## src/rtl/ntt_pkg.sv

```systemverilog
`default_nettype none
// ============================================================================
// Module      : ntt_pkg
// Description : Shared definitions for the NTT stage sequencer: FSM state
//               encoding, default parameter values and counter typedef.
// Revision    : 1.0 - initial release
// ============================================================================
package ntt_pkg;

  localparam int NTT_DEF_NUM_STAGES      = 3;
  localparam int NTT_DEF_BU_PER_STAGE    = 64;
  localparam int NTT_DEF_INIT_CYCLES     = 256;
  localparam int NTT_DEF_DRAIN_CYCLES    = 12;
  localparam int NTT_DEF_MAX_OUTSTANDING = 16;
  localparam int NTT_DEF_CNT_W           = 16;

  typedef logic [NTT_DEF_CNT_W-1:0] cnt_t;

  typedef enum logic [2:0] {
    ST_IDLE  = 3'd0,
    ST_INIT  = 3'd1,
    ST_RUN   = 3'd2,
    ST_DRAIN = 3'd3,
    ST_FIN   = 3'd4
  } ntt_seq_state_e;

endpackage
`default_nettype wire

```

## src/rtl/ntt_outstanding_tracker.sv

```systemverilog
`default_nettype none
// ============================================================================
// Module      : ntt_outstanding_tracker
// Description : Up/down counter of in-flight butterflies with full and zero
//               flags. A decrement while empty is dropped.
// Revision    : 1.0 - initial release
// ============================================================================
module ntt_outstanding_tracker
  import ntt_pkg::*;
#(
  parameter int MAX_OUTSTANDING = NTT_DEF_MAX_OUTSTANDING,
  parameter int CNT_W           = NTT_DEF_CNT_W
) (
  input  logic             clk,
  input  logic             rst_n,
  input  logic             inc_i,
  input  logic             dec_i,
  output logic [CNT_W-1:0] count_o,
  output logic             full_o,
  output logic             zero_o
);

  localparam logic [CNT_W-1:0] MAX_C = CNT_W'(MAX_OUTSTANDING);

  logic [CNT_W-1:0] count_q;
  logic [CNT_W-1:0] count_d;

  // Next count: simultaneous inc/dec cancel, underflowing decrement ignored
  always_comb begin
    count_d = count_q;
    if (inc_i && !dec_i) begin
      count_d = count_q + CNT_W'(1);
    end else if (!inc_i && dec_i && (count_q != '0)) begin
      count_d = count_q - CNT_W'(1);
    end
  end

  // Count register
  always_ff @(posedge clk or negedge rst_n) begin
    if (!rst_n) begin
      count_q <= '0;
    end else begin
      count_q <= count_d;
    end
  end

  assign count_o = count_q;
  assign full_o  = (count_q == MAX_C);
  assign zero_o  = (count_q == '0);

endmodule
`default_nettype wire

```

## src/rtl/ntt_stage_sequencer.sv

```systemverilog
`default_nettype none
// ============================================================================
// Module      : ntt_stage_sequencer
// Description : Runs NUM_STAGES NTT stages of BU_PER_STAGE butterflies each,
//               with a twiddle init phase, an outstanding-butterfly limit and
//               a drain window between stages.
//               Optional: NTT_SEQ_PERF_EN adds cycle_cnt, stall_cnt and err.
// Revision    : 1.0 - initial release
// ============================================================================
module ntt_stage_sequencer
  import ntt_pkg::*;
#(
  parameter int NUM_STAGES      = NTT_DEF_NUM_STAGES,
  parameter int BU_PER_STAGE    = NTT_DEF_BU_PER_STAGE,
  parameter int INIT_CYCLES     = NTT_DEF_INIT_CYCLES,
  parameter int DRAIN_CYCLES    = NTT_DEF_DRAIN_CYCLES,
  parameter int MAX_OUTSTANDING = NTT_DEF_MAX_OUTSTANDING,
  parameter int CNT_W           = NTT_DEF_CNT_W
) (
  input  logic                        clk,
  input  logic                        rst_n,
  input  logic                        start,
  input  logic                        agu_valid,
  input  logic                        r_valid_out,
  input  logic                        ntt_done,
  output logic                        tf_init,
  output logic                        tf_ren,
  output logic [$clog2(NUM_STAGES):0] stage_idx,
  output logic                        agu_enable,
  output logic                        r_enable,
  output logic                        w_enable,
  output logic                        ntt_enable,
  output logic                        busy,
  output logic                        done
`ifdef NTT_SEQ_PERF_EN
  ,
  output logic [31:0]                 cycle_cnt,
  output logic [31:0]                 stall_cnt,
  output logic                        err
`endif
);

  localparam int SW = $clog2(NUM_STAGES) + 1;
  localparam logic [CNT_W-1:0] INIT_LAST  = CNT_W'(INIT_CYCLES - 1);
  localparam logic [CNT_W-1:0] BU_C       = CNT_W'(BU_PER_STAGE);
  localparam logic [CNT_W-1:0] BU_LAST    = CNT_W'(BU_PER_STAGE - 1);
  localparam logic [CNT_W-1:0] DRAIN_LAST = CNT_W'(DRAIN_CYCLES - 1);
  localparam logic [SW-1:0]    LAST_STAGE = SW'(NUM_STAGES - 1);

  // Every count must be representable in a CNT_W-bit counter
  generate
    if ((NUM_STAGES < 1) || (BU_PER_STAGE < 1) || (INIT_CYCLES < 1) ||
        (DRAIN_CYCLES < 1) || (MAX_OUTSTANDING < 1) || (CNT_W < 2) || (CNT_W > 62) ||
        (64'(BU_PER_STAGE) >= (64'(1) << CNT_W)) ||
        (64'(INIT_CYCLES) >= (64'(1) << CNT_W)) ||
        (64'(DRAIN_CYCLES) >= (64'(1) << CNT_W)) ||
        (64'(MAX_OUTSTANDING) >= (64'(1) << CNT_W))) begin : g_param_check
      $error("ntt_stage_sequencer: parameter out of range for CNT_W");
    end
  endgenerate

  ntt_seq_state_e   state_q, state_d;
  logic [CNT_W-1:0] init_cnt_q, init_cnt_d;
  logic [CNT_W-1:0] issue_cnt_q, issue_cnt_d;
  logic [CNT_W-1:0] drain_cnt_q, drain_cnt_d;
  logic [SW-1:0]    stage_q, stage_d;

  logic             w_issue_pend;
  logic             w_ren;
  logic             w_wen;
  logic             w_full;
  logic             w_zero;
  logic [CNT_W-1:0] w_outst;
  logic             w_drained;
  logic             w_drain_exit;

  ntt_outstanding_tracker #(
    .MAX_OUTSTANDING (MAX_OUTSTANDING),
    .CNT_W           (CNT_W)
  ) u_outst (
    .clk     (clk),
    .rst_n   (rst_n),
    .inc_i   (w_ren),
    .dec_i   (w_wen),
    .count_o (w_outst),
    .full_o  (w_full),
    .zero_o  (w_zero)
  );

  // Issue/write-back qualifiers; drain completes once this cycle's write empties the pipe
  always_comb begin
    w_issue_pend = (state_q == ST_RUN) && (issue_cnt_q < BU_C);
    w_ren        = w_issue_pend && agu_valid && !w_full;
    w_wen        = ((state_q == ST_RUN) || (state_q == ST_DRAIN) || (state_q == ST_FIN)) && ntt_done;
    w_drained    = w_zero || ((w_outst == CNT_W'(1)) && w_wen);
    w_drain_exit = (state_q == ST_DRAIN) && (drain_cnt_q == DRAIN_LAST) && w_drained;
  end

  // FSM state register
  always_ff @(posedge clk or negedge rst_n) begin
    if (!rst_n) begin
      state_q <= ST_IDLE;
    end else begin
      state_q <= state_d;
    end
  end

  // FSM next-state logic
  always_comb begin
    state_d = state_q;
    case (state_q)
      ST_IDLE:  if (start) state_d = ST_INIT;
      ST_INIT:  if (init_cnt_q == INIT_LAST) state_d = ST_RUN;
      ST_RUN:   if (w_ren && (issue_cnt_q == BU_LAST)) state_d = ST_DRAIN;
      ST_DRAIN: if (w_drain_exit) state_d = (stage_q == LAST_STAGE) ? ST_FIN : ST_RUN;
      ST_FIN:   state_d = ST_IDLE;
      default:  state_d = ST_IDLE;
    endcase
  end

  // FSM outputs: enables are combinational from state, counters and inputs
  always_comb begin
    tf_init    = (state_q == ST_INIT);
    agu_enable = w_issue_pend;
    r_enable   = w_ren;
    tf_ren     = w_ren;
    w_enable   = w_wen;
    ntt_enable = ((state_q == ST_RUN) || (state_q == ST_DRAIN) || (state_q == ST_FIN)) && r_valid_out;
    busy       = (state_q != ST_IDLE);
    done       = (state_q == ST_FIN);
  end

  // Counter next values; stage_idx is kept after FIN and only cleared by start
  always_comb begin
    init_cnt_d  = init_cnt_q;
    issue_cnt_d = issue_cnt_q;
    drain_cnt_d = drain_cnt_q;
    stage_d     = stage_q;
    case (state_q)
      ST_IDLE: begin
        if (start) begin
          init_cnt_d = '0;
          stage_d    = '0;
        end
      end
      ST_INIT: begin
        init_cnt_d = init_cnt_q + CNT_W'(1);
        if (init_cnt_q == INIT_LAST) begin
          issue_cnt_d = '0;
          stage_d     = '0;
        end
      end
      ST_RUN: begin
        if (w_ren) issue_cnt_d = issue_cnt_q + CNT_W'(1);
        if (w_ren && (issue_cnt_q == BU_LAST)) drain_cnt_d = '0;
      end
      ST_DRAIN: begin
        if (drain_cnt_q != DRAIN_LAST) drain_cnt_d = drain_cnt_q + CNT_W'(1);
        if (w_drain_exit && (stage_q != LAST_STAGE)) begin
          stage_d     = stage_q + SW'(1);
          issue_cnt_d = '0;
        end
      end
      default: ;
    endcase
  end

  // Counter registers
  always_ff @(posedge clk or negedge rst_n) begin
    if (!rst_n) begin
      init_cnt_q  <= '0;
      issue_cnt_q <= '0;
      drain_cnt_q <= '0;
      stage_q     <= '0;
    end else begin
      init_cnt_q  <= init_cnt_d;
      issue_cnt_q <= issue_cnt_d;
      drain_cnt_q <= drain_cnt_d;
      stage_q     <= stage_d;
    end
  end

  assign stage_idx = stage_q;

`ifdef NTT_SEQ_PERF_EN
  logic [31:0] cycle_cnt_q;
  logic [31:0] stall_cnt_q;
  logic        err_q;

  // Performance counters: clear on start, count while busy, freeze in IDLE
  always_ff @(posedge clk or negedge rst_n) begin
    if (!rst_n) begin
      cycle_cnt_q <= '0;
      stall_cnt_q <= '0;
      err_q       <= 1'b0;
    end else begin
      if (state_q == ST_IDLE) begin
        if (start) begin
          cycle_cnt_q <= '0;
          stall_cnt_q <= '0;
        end
      end else begin
        cycle_cnt_q <= cycle_cnt_q + 32'd1;
        if (w_issue_pend && !w_ren) stall_cnt_q <= stall_cnt_q + 32'd1;
      end
      if (w_wen && !w_ren && w_zero) err_q <= 1'b1;
    end
  end

  assign cycle_cnt = cycle_cnt_q;
  assign stall_cnt = stall_cnt_q;
  assign err       = err_q;
`endif

endmodule
`default_nettype wire

```

## config.mk

```make
export PLATFORM = ihp-sg13g2
export DESIGN_NAME = ntt_stage_sequencer
export DESIGN_NICKNAME = d
export VERILOG_FILES = /design/src/rtl/ntt_pkg.sv /design/src/rtl/ntt_outstanding_tracker.sv /design/src/rtl/ntt_stage_sequencer.sv
export SDC_FILE = /design/constraint.sdc
export NUM_CORES = 1
export LEC_CHECK = 0
export BUFFER_PORTS_ARGS = -buffer_cell sg13g2_buf_2
export CORE_MARGIN = 17
export CORE_UTILIZATION = 57
export CTS_BUF_LIST = sg13g2_buf_8
export CTS_CLUSTER_DIAMETER = 100
export DETAILED_ROUTE_END_ITERATION = 12
export PLACE_DENSITY = 0.88
export SETUP_SLACK_MARGIN = 0.2
export SLEW_MARGIN = 5
export SYNTH_ARGS = -nofsm -noshare
export SYNTH_HDL_FRONTEND = slang
export SYNTH_HIERARCHICAL = 1
export SYNTH_SLANG_ARGS = --single-unit
export TNS_END_PERCENT = 1
```

## constraint.sdc

```tcl
create_clock -name clk -period 2.2 [get_ports clk]
set_clock_uncertainty 0.2 [all_clocks]
set_input_delay 0 -clock clk [delete_from_list [all_inputs] [get_ports clk]]
set_output_delay 0 -clock clk [all_outputs]
set_load 0.02 [all_outputs]
```

==> summary.md, run 1 <==
| Metric | Value |
|---|---|
| Status | `finished, violations left` |
| Failing checks | `fanout limit` |
| Metal4 wire length | `1.03 mm` |
| Slowest stage delay, CP | `0.19 ns` |
| DR WL Metal3 | `5.43 mm` |
| RSZ-0062 raised after global routing | `true` |
| FF/Latch Area | `3440 um2` |
| Area added between synthesis and finish | `13.9%` |
| Top cell by count, worst path | `nor4_2` |
| Slew headroom | `0.800` |
| Max FO, Critical Path | `5` |
| Yosys cell types | `37` |
| Pleak | `between 300 and 400 nW` |
| Buffers on Ports | `16` |
| Vias per cell | `6.77` |
| Max-fanout violation count | `1` |
| Rows | `30` |
| ANT cells | `0` |
| First-pass GRT wire length | `between 20 and 25 mm` |
| Final Cycle Share | `0.922` |
| Syn Inst Count | `483` |
| Worst setup margin | `between 0.15 and 0.2 ns` |
| Post-Syn Nets | `slightly below 500` |
| # fillers | `611` |
| Post-synth top area share | `0.451` |
| Placed cells | `527` |
| Clk slew on worst S/H paths | `0.03 ns` |
| First-pass DRT Iterations | `4` |
| Post-synthesis register bit count | `70` |
| Final min period | `2.03 ns` |
| Core Util, Final | `0.664` |
| Vias | `3,942` |
| Hold path endpoint | `ntt_enable` |
| NumNets Final | `580` |
| Crit path buffers/inverters | `2` |
| Syn. warnings | `4` |
| Slew @ Worst Pin | `between 0.5 and 0.6 ns` |
| # H-tree levels | `4` |
| Grt total ovfl | `0` |
| Fmax | `493 MHz` |
| Area after DPL | `7880 um2` |
| Worst path top cell family by delay | `simple AND/OR/NAND/NOR gates` |
| Kind of end point of the critical path | `register` |
| Clock latency on the worst-skew pair | `between 0.2 and 0.25 ns` |
| CP cell instances | `nor4_2 > nand4_1 > nor4_2 > inv_1 > and4_1 > and3_2 > nor2b_1 > nand4_1 > buf_2 > nor4_2 > mux2_1 > xor2_1` |
| Sequential area share after synthesis | `0.451` |
| Core area | `13,100 um2` |
| Max-cap viol count | `0` |
| GRT Resource Usage Total | `0.0897` |
| Initial antenna violation count | `0` |
| Crit. path cell count | `12` |
| Initial Util | `0.583` |
| Mapped cell area | `7610 um2` |
| I/O pin cnt | `17` |
| GPL Wtd Cong | `0.493` |
| Area contributors post-synth | `dfrbpq_1 45%, nand2_1 4.4%, nand3_1 4.2%` |
| DIE HEIGHT | `150 um` |
| Tap Count | `0` |
| Final Non-Filler Cells | `582` |
| Synthesized area per cell | `roughly 16 um2` |
| Total wire length | `between 10 and 15 mm` |
| Reg2reg start | `u_outst/count_o[10]$_DFFE_PN0P_` |
| Pwr dens | `around 520 nW/um2` |
| Final ANT Viol Nets | `0` |
| Hold path startpoint | `r_valid_out` |
| Wire per inst | `24.4 um` |
| Die X | `150 um` |
| Multi-input gate area | `3910 um2` |
| Final setup viols | `0` |
| Power, Total | `4.50 mW` |
| Hold Slack | `about 0.011 ns` |
| Pre-CTS setup slack | `-0.0244 ns` |
| Drt drc | `0` |
| Main synth FF type | `dfrbpq_1` |
| Critical Path Source Type | `register` |
| Critical Path RT | `2.10 ns` |
| Slowest cell on the critical path | `dfrbpq_2` |
| Clk Tree Root Cell | `buf_8` |
| Max-slew violations | `0` |
| Clock Path Buffers | `2` |
| Share of cells above drive strength 1 | `0.127` |
| Largest net degree at the start of global routing | `17` |
| Detailed placer's ending HPWL | `10.2 mm` |
| Worst path arrival time | `1.93 ns` |
| Biggest area consumer among synthesized cells | `dfrbpq_1` |
| Cell area after layout | `8670 um2` |
| Hold path cells | `3` |
| 1st-iter DRT viols | `198` |
| Vias in the first global route | `around 3,800` |
| RR Endpoint | `u_outst/count_o[13]$_DFFE_PN0P_` |
| Critical setup path kind | `reg -> reg` |
| TNS Setup | `0 ns` |
| FF-to-FF setup slack | `0.17 ns` |
| CTS tree | `built` |
| WL Metal2 | `between 7 and 8 mm` |
| Hold Vio Cnt, Final | `0` |
| Clock Sinks | `70` |
| Worst Hold Class | `in -> out` |
| Worst vdd rail ir drop | `9.23 mV` |
| Die area | `22,400 um2` |
| R2r worst-path depth | `12` |
| Number of CTS-inserted buffers | `17` |
==> synth_stat cells (2+ instances only) <==
library cell,n
nor3_2,3
or3_2,2
nor4_1,19
and2_1,15
a21oi_2,2
buf_4,2
a221oi_1,4
or3_1,3
a22oi_1,3
nor2_2,3
nor2_1,42
or2_2,2
inv_1,32
dfrbpq_1,70
and3_1,7
nand4_1,26
nand2_1,46
mux2_1,8
buf_1,8
and4_1,5
nand3b_1,5
or4_1,14
xnor2_1,15
a21o_1,3
nand3_1,35
a21oi_1,23
or2_1,4
o21ai_1,23
and4_2,2
nor4_2,5
xor2_1,16
nand2b_1,11
nor2b_1,9
nor3_1,10
buf_8,4
==> layer usage <==
metal / track usage / part of all wire / vias up
Metal5: 0 / 0 / -
Metal4: 0.00472 / 0.073 / 0
Metal3: 0.121 / 0.38 / 190
Metal2: 0.249 / 0.54 / 1794
Metal1: - / - / 1958
==> cell type report <==
type | instances | share of cell area
repair buffers | 87 | 0.0801
clock buffers | 17 | 0.0462
inverters | 32 | 0.0201
multi-input cells | 366 | 0.451
flip-flops and latches | 70 | 0.396
clock inverters | 10 | 0.00628
==> logic make-up after synthesis <==
group,synth area share
buffers and inverters,0.0479
DFF,0.451
muxes,0.0191
xor gates and xnor gates,0.0591
and+or+nand+nor,0.348
AOI/OAI and AO/OA,0.0756
==> state kept, by name (all words and copies together), names as in the netlist <==
register,cells
state_q,3
stage_idx,3
issue_cnt_q,16
u_outst/count_o,16
drain_cnt_q,16
init_cnt_q,16
==> power breakdown <==
group	internal, mW	switching [mW]	total [mW]
logic	0.488	0.759	1.25
clock network	0.575	0.355	0.930
registers	2.11	0.209	2.32
==> worst max-delay path by stage <==
stage,from,endpoint
3_3_place_gp,u_outst/count_o[12]$_DFFE_PN0P_,u_outst/count_o[10]$_DFFE_PN0P_
6_report,u_outst/count_o[10]$_DFFE_PN0P_,u_outst/count_o[13]$_DFFE_PN0P_
5_1_grt,u_outst/count_o[10]$_DFFE_PN0P_,u_outst/count_o[13]$_DFFE_PN0P_
2_1_floorplan,u_outst/count_o[6]$_DFFE_PN0P_,u_outst/count_o[13]$_DFFE_PN0P_
4_1_cts,u_outst/count_o[8]$_DFFE_PN0P_,u_outst/count_o[13]$_DFFE_PN0P_
3_5_place_dp,u_outst/count_o[13]$_DFFE_PN0P_,u_outst/count_o[13]$_DFFE_PN0P_
==> placed cells by master (no fill, tap or decap), types with 16 or more instances in the layout <==
master	n
dfrbpq_1	66
xor2_1	16
nand4_1	26
nand3_1	35
buf_1	64
inv_1	42
buf_8	17
buf_2	20
a21oi_1	20
o21ai_1	23
nor2_1	41
nand2_1	46
==> worst register-to-register path, stage delays in order (launching register included) <==
cell and delay (ns):
dfrbpq_2 0.19, nor4_2 0.17, nand4_1 0.19, nor4_2 0.12
inv_1 0.05, and4_1 0.09, and3_2 0.12, nor2b_1 0.15
nand4_1 0.14, buf_2 0.12, nor4_2 0.12, mux2_1 0.15
xor2_1 0.10
==> repair_timing <==
action | CTS | global route
endpoints found under the setup margin | 14 | 28
setup buffers | 21 | 4
hold buffers | 3 | 0
pin swaps | 11 | 9
resized for setup | 8 | 8
endpoints found under the hold margin | 14 | 0
Power figures use the tool's default switching activity.
==> run 2: changes to the inputs <==
--- a/config.mk
+++ b/config.mk
@@ -5,7 +5,7 @@
 export SDC_FILE = /design/constraint.sdc
 export NUM_CORES = 1
 export LEC_CHECK = 0
-export BUFFER_PORTS_ARGS = -buffer_cell sg13g2_buf_2
+export BUFFER_PORTS_ARGS = -buffer_cell sg13g2_buf_4
 export CORE_MARGIN = 17
 export CORE_UTILIZATION = 57
 export CTS_BUF_LIST = sg13g2_buf_8
@@ -18,4 +18,3 @@
 export SYNTH_HDL_FRONTEND = slang
 export SYNTH_HIERARCHICAL = 1
 export SYNTH_SLANG_ARGS = --single-unit
-export TNS_END_PERCENT = 1
==> summary.md, run 2 (same netlist as run 1, synthesis figures left out) <==
| Metric | Value |
|---|---|
| Most common cell after layout, fill and taps aside | `buf_1` |
| Wire per inst | `26.3 um (+8.0%)` |
| Worst vdd rail ir drop | `11.5 mV (+25%)` |
| Placed cells | `527 (unchanged)` |
| Number of CTS-inserted buffers | `17 (unchanged)` |
| Internal power | `3.44 mW (+8.4%)` |
| # fillers | `541 (-11%)` |
| I/O pin cnt | `17 (unchanged)` |
| Area added between synthesis and finish | `23.3%` |
| ANT cells | `0 (unchanged)` |
| Clk slew on worst S/H paths | `0.03 ns (about the same)` |
| Initial antenna violation count | `0 (unchanged)` |
| Rows | `30 (unchanged)` |
| Final min period | `2.40 ns (+0.372 ns)` |
| Total wire length | `16.4 mm (+16%)` |
| First-pass GRT wire length | `23.8 mm (+2.7%)` |
| Max-fanout violation count | `1 (unchanged)` |
| WL Metal2 | `8.39 mm (+8.7%)` |
| Critical Path Start | `u_outst/count_o[10]$_DFFE_PN0P_` |
| Core Util, Final | `0.718 (+0.0544)` |
| Die area | `22,400 um2 (unchanged)` |
| Max-slew violations | `0 (unchanged)` |
| Final Cycle Share | `1.09 (+0.169)` |
| Power, Total | `4.99 mW (+11%)` |
| Clock Path Buffers | `2 (unchanged)` |
| Core area | `13,100 um2 (unchanged)` |
| Final Non-Filler Cells | `625 (+7.4%)` |
| Clock Sinks | `70 (unchanged)` |
| Final ANT Viol Nets | `0 (unchanged)` |
| Worst path arrival time | `2.31 ns (+0.38 ns)` |
| RR Endpoint | `u_outst/count_o[15]$_DFFE_PN0P_` |
| Flop pwr share | `0.468 (-0.048)` |
| Max FO, Critical Path | `2 (-3)` |
| Largest net degree at the start of global routing | `17 (unchanged)` |
| Share of cells above drive strength 1 | `0.205 (+0.0777)` |
| Comb pwr share | `0.339 (+0.062)` |
| Vias per cell | `7.01 (+3.6%)` |
| DR WL Metal3 | `6.13 mm (+13%)` |
| Switching share of power | `0.310 (+0.0156)` |
| Failing checks | `hold timing, fanout limit, setup timing` |
| Grt total ovfl | `0 (unchanged)` |
| Clock latency on the worst-skew pair | `0.23 ns (about the same)` |
| First-pass DRT Iterations | `5 (+1)` |
| Top sig layer | `Metal5` |
| RSZ-0062 raised after global routing | `true` |
| 1st-iter DRT viols | `548 (+180%)` |
| Slew @ Worst Pin | `0.349 ns (-0.153 ns)` |
| Kind of end point of the critical path | `register` |
| Hold Vio Cnt, Final | `1 (+1)` |
| Final setup viols | `2 (+2)` |
| Critical Path Source Type | `register` |
| Reg2reg start | `u_outst/count_o[10]$_DFFE_PN0P_` |
| Die X | `150 um (unchanged)` |
| NumNets Final | `619 (+6.7%)` |
| Critical Path RT | `2.10 ns (about the same)` |
| Clk Tree Root Cell | `buf_8` |
| CP Capture Point | `u_outst/count_o[15]$_DFFE_PN0P_` |
| FF-to-FF setup slack | `-0.20 ns (-0.37 ns)` |
| Vias in the first global route | `3,888 (+2.3%)` |
| Buffers on Ports | `16 (unchanged)` |
| DIE HEIGHT | `150 um (unchanged)` |
| Critical setup path kind | `reg -> reg` |
| GRT Resource Usage Total | `0.0922 (+0.00252)` |
| Metal4 wire length | `1.89 mm (+83%)` |
| Drt drc | `0 (unchanged)` |
| Initial Util | `0.583 (unchanged)` |
| Pwr dens | `532 nW/um2 (+2.4%)` |
| Net load switching power | `1.55 mW (+17%)` |
| Detailed placer's ending HPWL | `10.0 mm (-1.7%)` |
| Most frequent cells in the layout | `81 x buf_1, 62 x dfrbpq_1, 46 x inv_1` |
| Clock group share of total power | `0.193 (-0.014)` |
| # H-tree levels | `4 (unchanged)` |
| Worst Hold Class | `in -> out` |
| R2r worst-path depth | `22 (+10)` |
| CTS tree | `built` |
| Pleak | `300 nW (-8.3%)` |
| Fmax | `417 MHz (-15%)` |
| Worst setup margin | `-0.201 ns (-0.372 ns)` |
| Slew headroom | `0.861 (+0.0610)` |
| Vias | `4,384 (+11%)` |
| Status | `finished, violations left` |
| GPL Wtd Cong | `0.503 (+2.1%)` |
| Hold Slack | `-0.000448 ns (-0.0115 ns)` |
| Max-cap viol count | `0 (unchanged)` |
| Tap Count | `0 (unchanged)` |
[run 2: cell count changes in the layout (fill, tap and decap cells not counted), sizes merged]
cell	previous run	this run
buf	101	139
inv	42	46
dlygate4sd3	3	4
[run 2: power groups by stage]
stage	clock network (mW)	logic (mW)	registers [mW]
after global routing	1.03	1.82	2.37
after global placement	0	1.08	2.32
after CTS	0.965	1.34	2.32
after floorplan	0	0.847	2.30
after detailed placement	0	1.14	2.34
final	0.963	1.69	2.34
[run 2: worst min path at each step]
stage	slack (ns)	cells past startpoint	startpoint	end
floorplan	-0.10	0	rst_n	drain_cnt_q[0]$_DFFE_PN0P_
global placement	-0.002	3	r_valid_out	ntt_enable
detailed placement	0.0009	3	r_valid_out	ntt_enable
CTS	0.002	3	r_valid_out	ntt_enable
global route	0.01	3	r_valid_out	ntt_enable
finish	-0.0004	3	r_valid_out	ntt_enable
[run 2: timing repair]
item | CTS | global route
setup buffers | 31 | 32
hold endpoints to repair | 25 | 0
hold buffers | 4 | 0
endpoints found under the setup margin | 14 | 36
pin swaps | 11 | 34
resized for setup | 7 | 64
[run 2: routing by layer]
| metal | vias up | global-route usage |
|---|---|---|
| Metal1 | 2042 | - |
| Metal5 | - | 0 |
| Metal4 | 9 | 0.00801 |
| Metal2 | 2033 | 0.256 |
| Metal3 | 300 | 0.121 |
[run 2: metrics by stage]
| stage | instance area [um2] | hold WS (ns) | setup TNS [ns] | setup WS [ns] |
|---|---|---|---|---|
| 2_1_floorplan | 7630 | -0.104 | 0 | 0.104 |
| 3_3_place_gp | 7980 | -0.00179 | 0 | 0.0507 |
| 3_5_place_dp | 7980 | 0.000907 | -0.113 | -0.0658 |
| 4_1_cts | 8790 | 0.00217 | 0 | 0.0784 |
| 5_1_grt | 9380 | 0.0137 | -0.985 | -0.302 |
| 6_report | 9380 | -0.000448 | -0.347 | -0.201 |
[run 2: layout make-up]
cell class	count	area, um2	share of cell area
multi-input combinational	366	4080	0.435
sequential	70	3440	0.367
timing repair buffer	126	1210	0.129
clock buffer	17	401	0.0427
inverter	32	174	0.0186
clock inverter	14	76.2	0.00812
[run 2: critical path, stage by stage, from the launching register on]
cell,delay (ns)
dfrbpq_2,0.20
nor4_2,0.18
buf_1,0.12
buf_1,0.07
buf_1,0.07
buf_1,0.07
buf_1,0.07
buf_1,0.06
buf_1,0.07
buf_1,0.08
buf_1,0.08
buf_1,0.07
buf_1,0.06
buf_1,0.06
buf_2,0.07
buf_2,0.08
buf_1,0.07
buf_1,0.08
nand2_2,0.07
nor4_2,0.13
nand2b_1,0.09
mux2_1,0.14
xnor2_1,0.10
==> run 3: changes to the inputs <==
--- a/config.mk
+++ b/config.mk
@@ -5,7 +5,7 @@
 export SDC_FILE = /design/constraint.sdc
 export NUM_CORES = 1
 export LEC_CHECK = 0
-export BUFFER_PORTS_ARGS = -buffer_cell sg13g2_buf_4
+export BUFFER_PORTS_ARGS = -buffer_cell sg13g2_buf_2
 export CORE_MARGIN = 17
 export CORE_UTILIZATION = 57
 export CTS_BUF_LIST = sg13g2_buf_8
==> summary.md, run 3 (same netlist as run 1, synthesis figures left out) <==
| Metric | Value |
|---|---|
| Critical Path Source Type | `register` |
| Hold path cells | `3 (unchanged)` |
| Worst vdd rail ir drop | `6.07 mV (-47%)` |
| Detailed placer's ending HPWL | `10.2 mm (+1.9%)` |
| First-pass GRT wire length | `22.6 mm (-5.0%)` |
| Slew headroom | `0.856 (-0.00426)` |
| Vias in the first global route | `3,703 (-4.8%)` |
| Tap Count | `0 (unchanged)` |
| Internal power | `3.21 mW (-6.8%)` |
| Largest net degree at the start of global routing | `17 (unchanged)` |
| Clock Path Buffers | `2 (unchanged)` |
| Failing checks | `fanout limit` |
| Most frequent cells in the layout | `63 x dfrbpq_1, 51 x buf_1, 47 x inv_1` |
| GRT Resource Usage Total | `0.0870 (-0.00523)` |
| Hold Vio Cnt, Final | `0 (-1)` |
| Status | `finished, violations left` |
| Final setup viols | `0 (-2)` |
| # fillers | `615 (+14%)` |
| FF-to-FF setup slack | `0.09 ns (+0.29 ns)` |
| Initial antenna violation count | `0 (unchanged)` |
| Pleak | `323 nW (+7.6%)` |
| R2r worst-path depth | `15 (-32%)` |
| Hold path startpoint | `r_valid_out` |
| Area added between synthesis and finish | `14.8%` |
| Critical setup path kind | `reg -> reg` |
| Core Util, Final | `0.669 (-0.0493)` |
| Worst setup margin | `0.0863 ns (+0.287 ns)` |
| Switching share of power | `0.296 (-0.0139)` |
| Fmax | `473 MHz (+14%)` |
| Critical Path RT | `2.10 ns (about the same)` |
| DIE HEIGHT | `150 um (unchanged)` |
| ANT cells | `0 (unchanged)` |
| # H-tree levels | `4 (unchanged)` |
| Vias per cell | `6.72 (-4.2%)` |
| Core area | `13,100 um2 (unchanged)` |
| Max FO, Critical Path | `5 (+3)` |
| Final min period | `2.11 ns (-0.287 ns)` |
| Initial Util | `0.583 (unchanged)` |
| Hold Slack | `0.0140 ns (+0.0145 ns)` |
| RR Endpoint | `u_outst/count_o[9]$_DFFE_PN0P_` |
| Max-slew violations | `0 (unchanged)` |
| Die X | `150 um (unchanged)` |
| NumNets Final | `576 (-6.9%)` |
| Comb pwr share | `0.283 (-0.056)` |
| Final ANT Viol Nets | `0 (unchanged)` |
| Reg2reg start | `u_outst/count_o[11]$_DFFE_PN0P_` |
| Wire per inst | `24.4 um (-7.2%)` |
| Grt total ovfl | `0 (unchanged)` |
| Vias | `3,917 (-11%)` |
| Hold path endpoint | `ntt_enable` |
| Clk Tree Root Cell | `buf_8` |
| Slew @ Worst Pin | `0.360 ns (+0.0107 ns)` |
| Max-cap viol count | `0 (unchanged)` |
| Rows | `30 (unchanged)` |
| Pwr dens | `521 nW/um2 (-1.9%)` |
| Final Cycle Share | `0.961 (-0.130)` |
| Clock group share of total power | `0.207 (+0.014)` |
| Kind of end point of the critical path | `register` |
| Total wire length | `14.2 mm (-13%)` |
| Flop pwr share | `0.510 (+0.042)` |
| 1st-iter DRT viols | `366 (-33%)` |
| Max-fanout violation count | `1 (unchanged)` |
| Worst Hold Class | `in -> out` |
| Worst path arrival time | `2.02 ns (-0.29 ns)` |
| Buffers on Ports | `16 (unchanged)` |
| First-pass DRT Iterations | `4 (-1)` |
| Most common cell after layout, fill and taps aside | `dfrbpq_1` |
| Clock Sinks | `70 (unchanged)` |
| RSZ-0062 raised after global routing | `true` |
| Die area | `22,400 um2 (unchanged)` |
| Number of CTS-inserted buffers | `17 (unchanged)` |
| Net load switching power | `1.35 mW (-13%)` |
| Power, Total | `4.56 mW (-8.6%)` |
| Share of cells above drive strength 1 | `0.154 (-0.0504)` |
| Clock latency on the worst-skew pair | `0.23 ns (about the same)` |
| Clk slew on worst S/H paths | `0.03 ns (about the same)` |
| Drt drc | `0 (unchanged)` |
| I/O pin cnt | `17 (unchanged)` |
| GPL Wtd Cong | `0.508 (+0.85%)` |
| TNS Setup | `0 ns (+0.347 ns)` |
| Pre-CTS setup slack | `-0.0192 ns (+0.0466 ns)` |
| CTS tree | `built` |
==> run 3: changes by cell type in the layout (fill, tap and decap cells not counted), sizes merged <==
cell  previous run  this run
buf            139        96
inv             46        47
==> run 3: per-stage QoR <==
step / instances / instance area (um2)
floorplan: 483 / 7630
detailed placement: 523 / 7870
global placement: 523 / 7870
global route: 583 / 8740
CTS: 572 / 8560
finish: 583 / 8740
==> run 3: cell type report <==
| class | instances | area [um2] | area share |
|---|---|---|---|
| repair buffers | 83 | 709 | 0.0812 |
| flip-flops and latches | 70 | 3440 | 0.394 |
| clock buffers | 17 | 401 | 0.0459 |
| inverters | 32 | 174 | 0.0199 |
| multi-input cells | 366 | 3930 | 0.450 |
| clock inverters | 15 | 81.6 | 0.00934 |
==> run 3: metal layers <==
layer	wire length (um)	global-route usage
Metal4	843	0.00288
Metal2	7560	0.230
Metal5	8	0
Metal3	5810	0.127
==> run 3: power groups by stage <==
| stage | registers, mW | logic (mW) | clock network [mW] |
|---|---|---|---|
| final | 2.32 | 1.29 | 0.945 |
| after global routing | 2.35 | 1.40 | 1.02 |
| after CTS | 2.32 | 1.19 | 0.959 |
| after detailed placement | 2.34 | 1.12 | 0 |
| after global placement | 2.32 | 1.06 | 0 |
| after floorplan | 2.30 | 0.847 | 0 |
==> run 3: critical path, stage by stage (launching register included) <==
cell      delay [ns]
dfrbpq_2        0.19
nor4_2          0.19
nand4_1         0.16
buf_2           0.12
nor4_2          0.09
inv_1           0.05
and4_1          0.08
and3_2          0.11
nand2b_2        0.07
o21ai_1         0.07
a22oi_1         0.17
buf_1           0.14
buf_1           0.09
nand3_1         0.08
o21ai_1         0.06
xor2_1          0.11
==> run 3: worst max-delay path by stage <==
stage | startpoint | endpoint | slack (ns) | cells past startpoint
after floorplan | u_outst/count_o[6]$_DFFE_PN0P_ | u_outst/count_o[10]$_DFFE_PN0P_ | 0.10 | 13
after global placement | u_outst/count_o[10]$_DFFE_PN0P_ | u_outst/count_o[10]$_DFFE_PN0P_ | 0.11 | 12
after detailed placement | u_outst/count_o[10]$_DFFE_PN0P_ | u_outst/count_o[14]$_DFFE_PN0P_ | -0.02 | 12
after CTS | u_outst/count_o[13]$_DFFE_PN0P_ | u_outst/count_o[13]$_DFFE_PN0P_ | 0.07 | 12
after global routing | u_outst/count_o[11]$_DFFE_PN0P_ | u_outst/count_o[13]$_DFFE_PN0P_ | -0.04 | 13
final | u_outst/count_o[11]$_DFFE_PN0P_ | u_outst/count_o[9]$_DFFE_PN0P_ | 0.09 | 15
==> run 3: what timing repair did <==
item	4_1_cts	5_1_grt
gates resized for setup	11	14
setup buffers	13	11
hold buffers	4	0
pin swaps	12	13
hold endpoints to repair	19	0
setup endpoints to repair	16	41
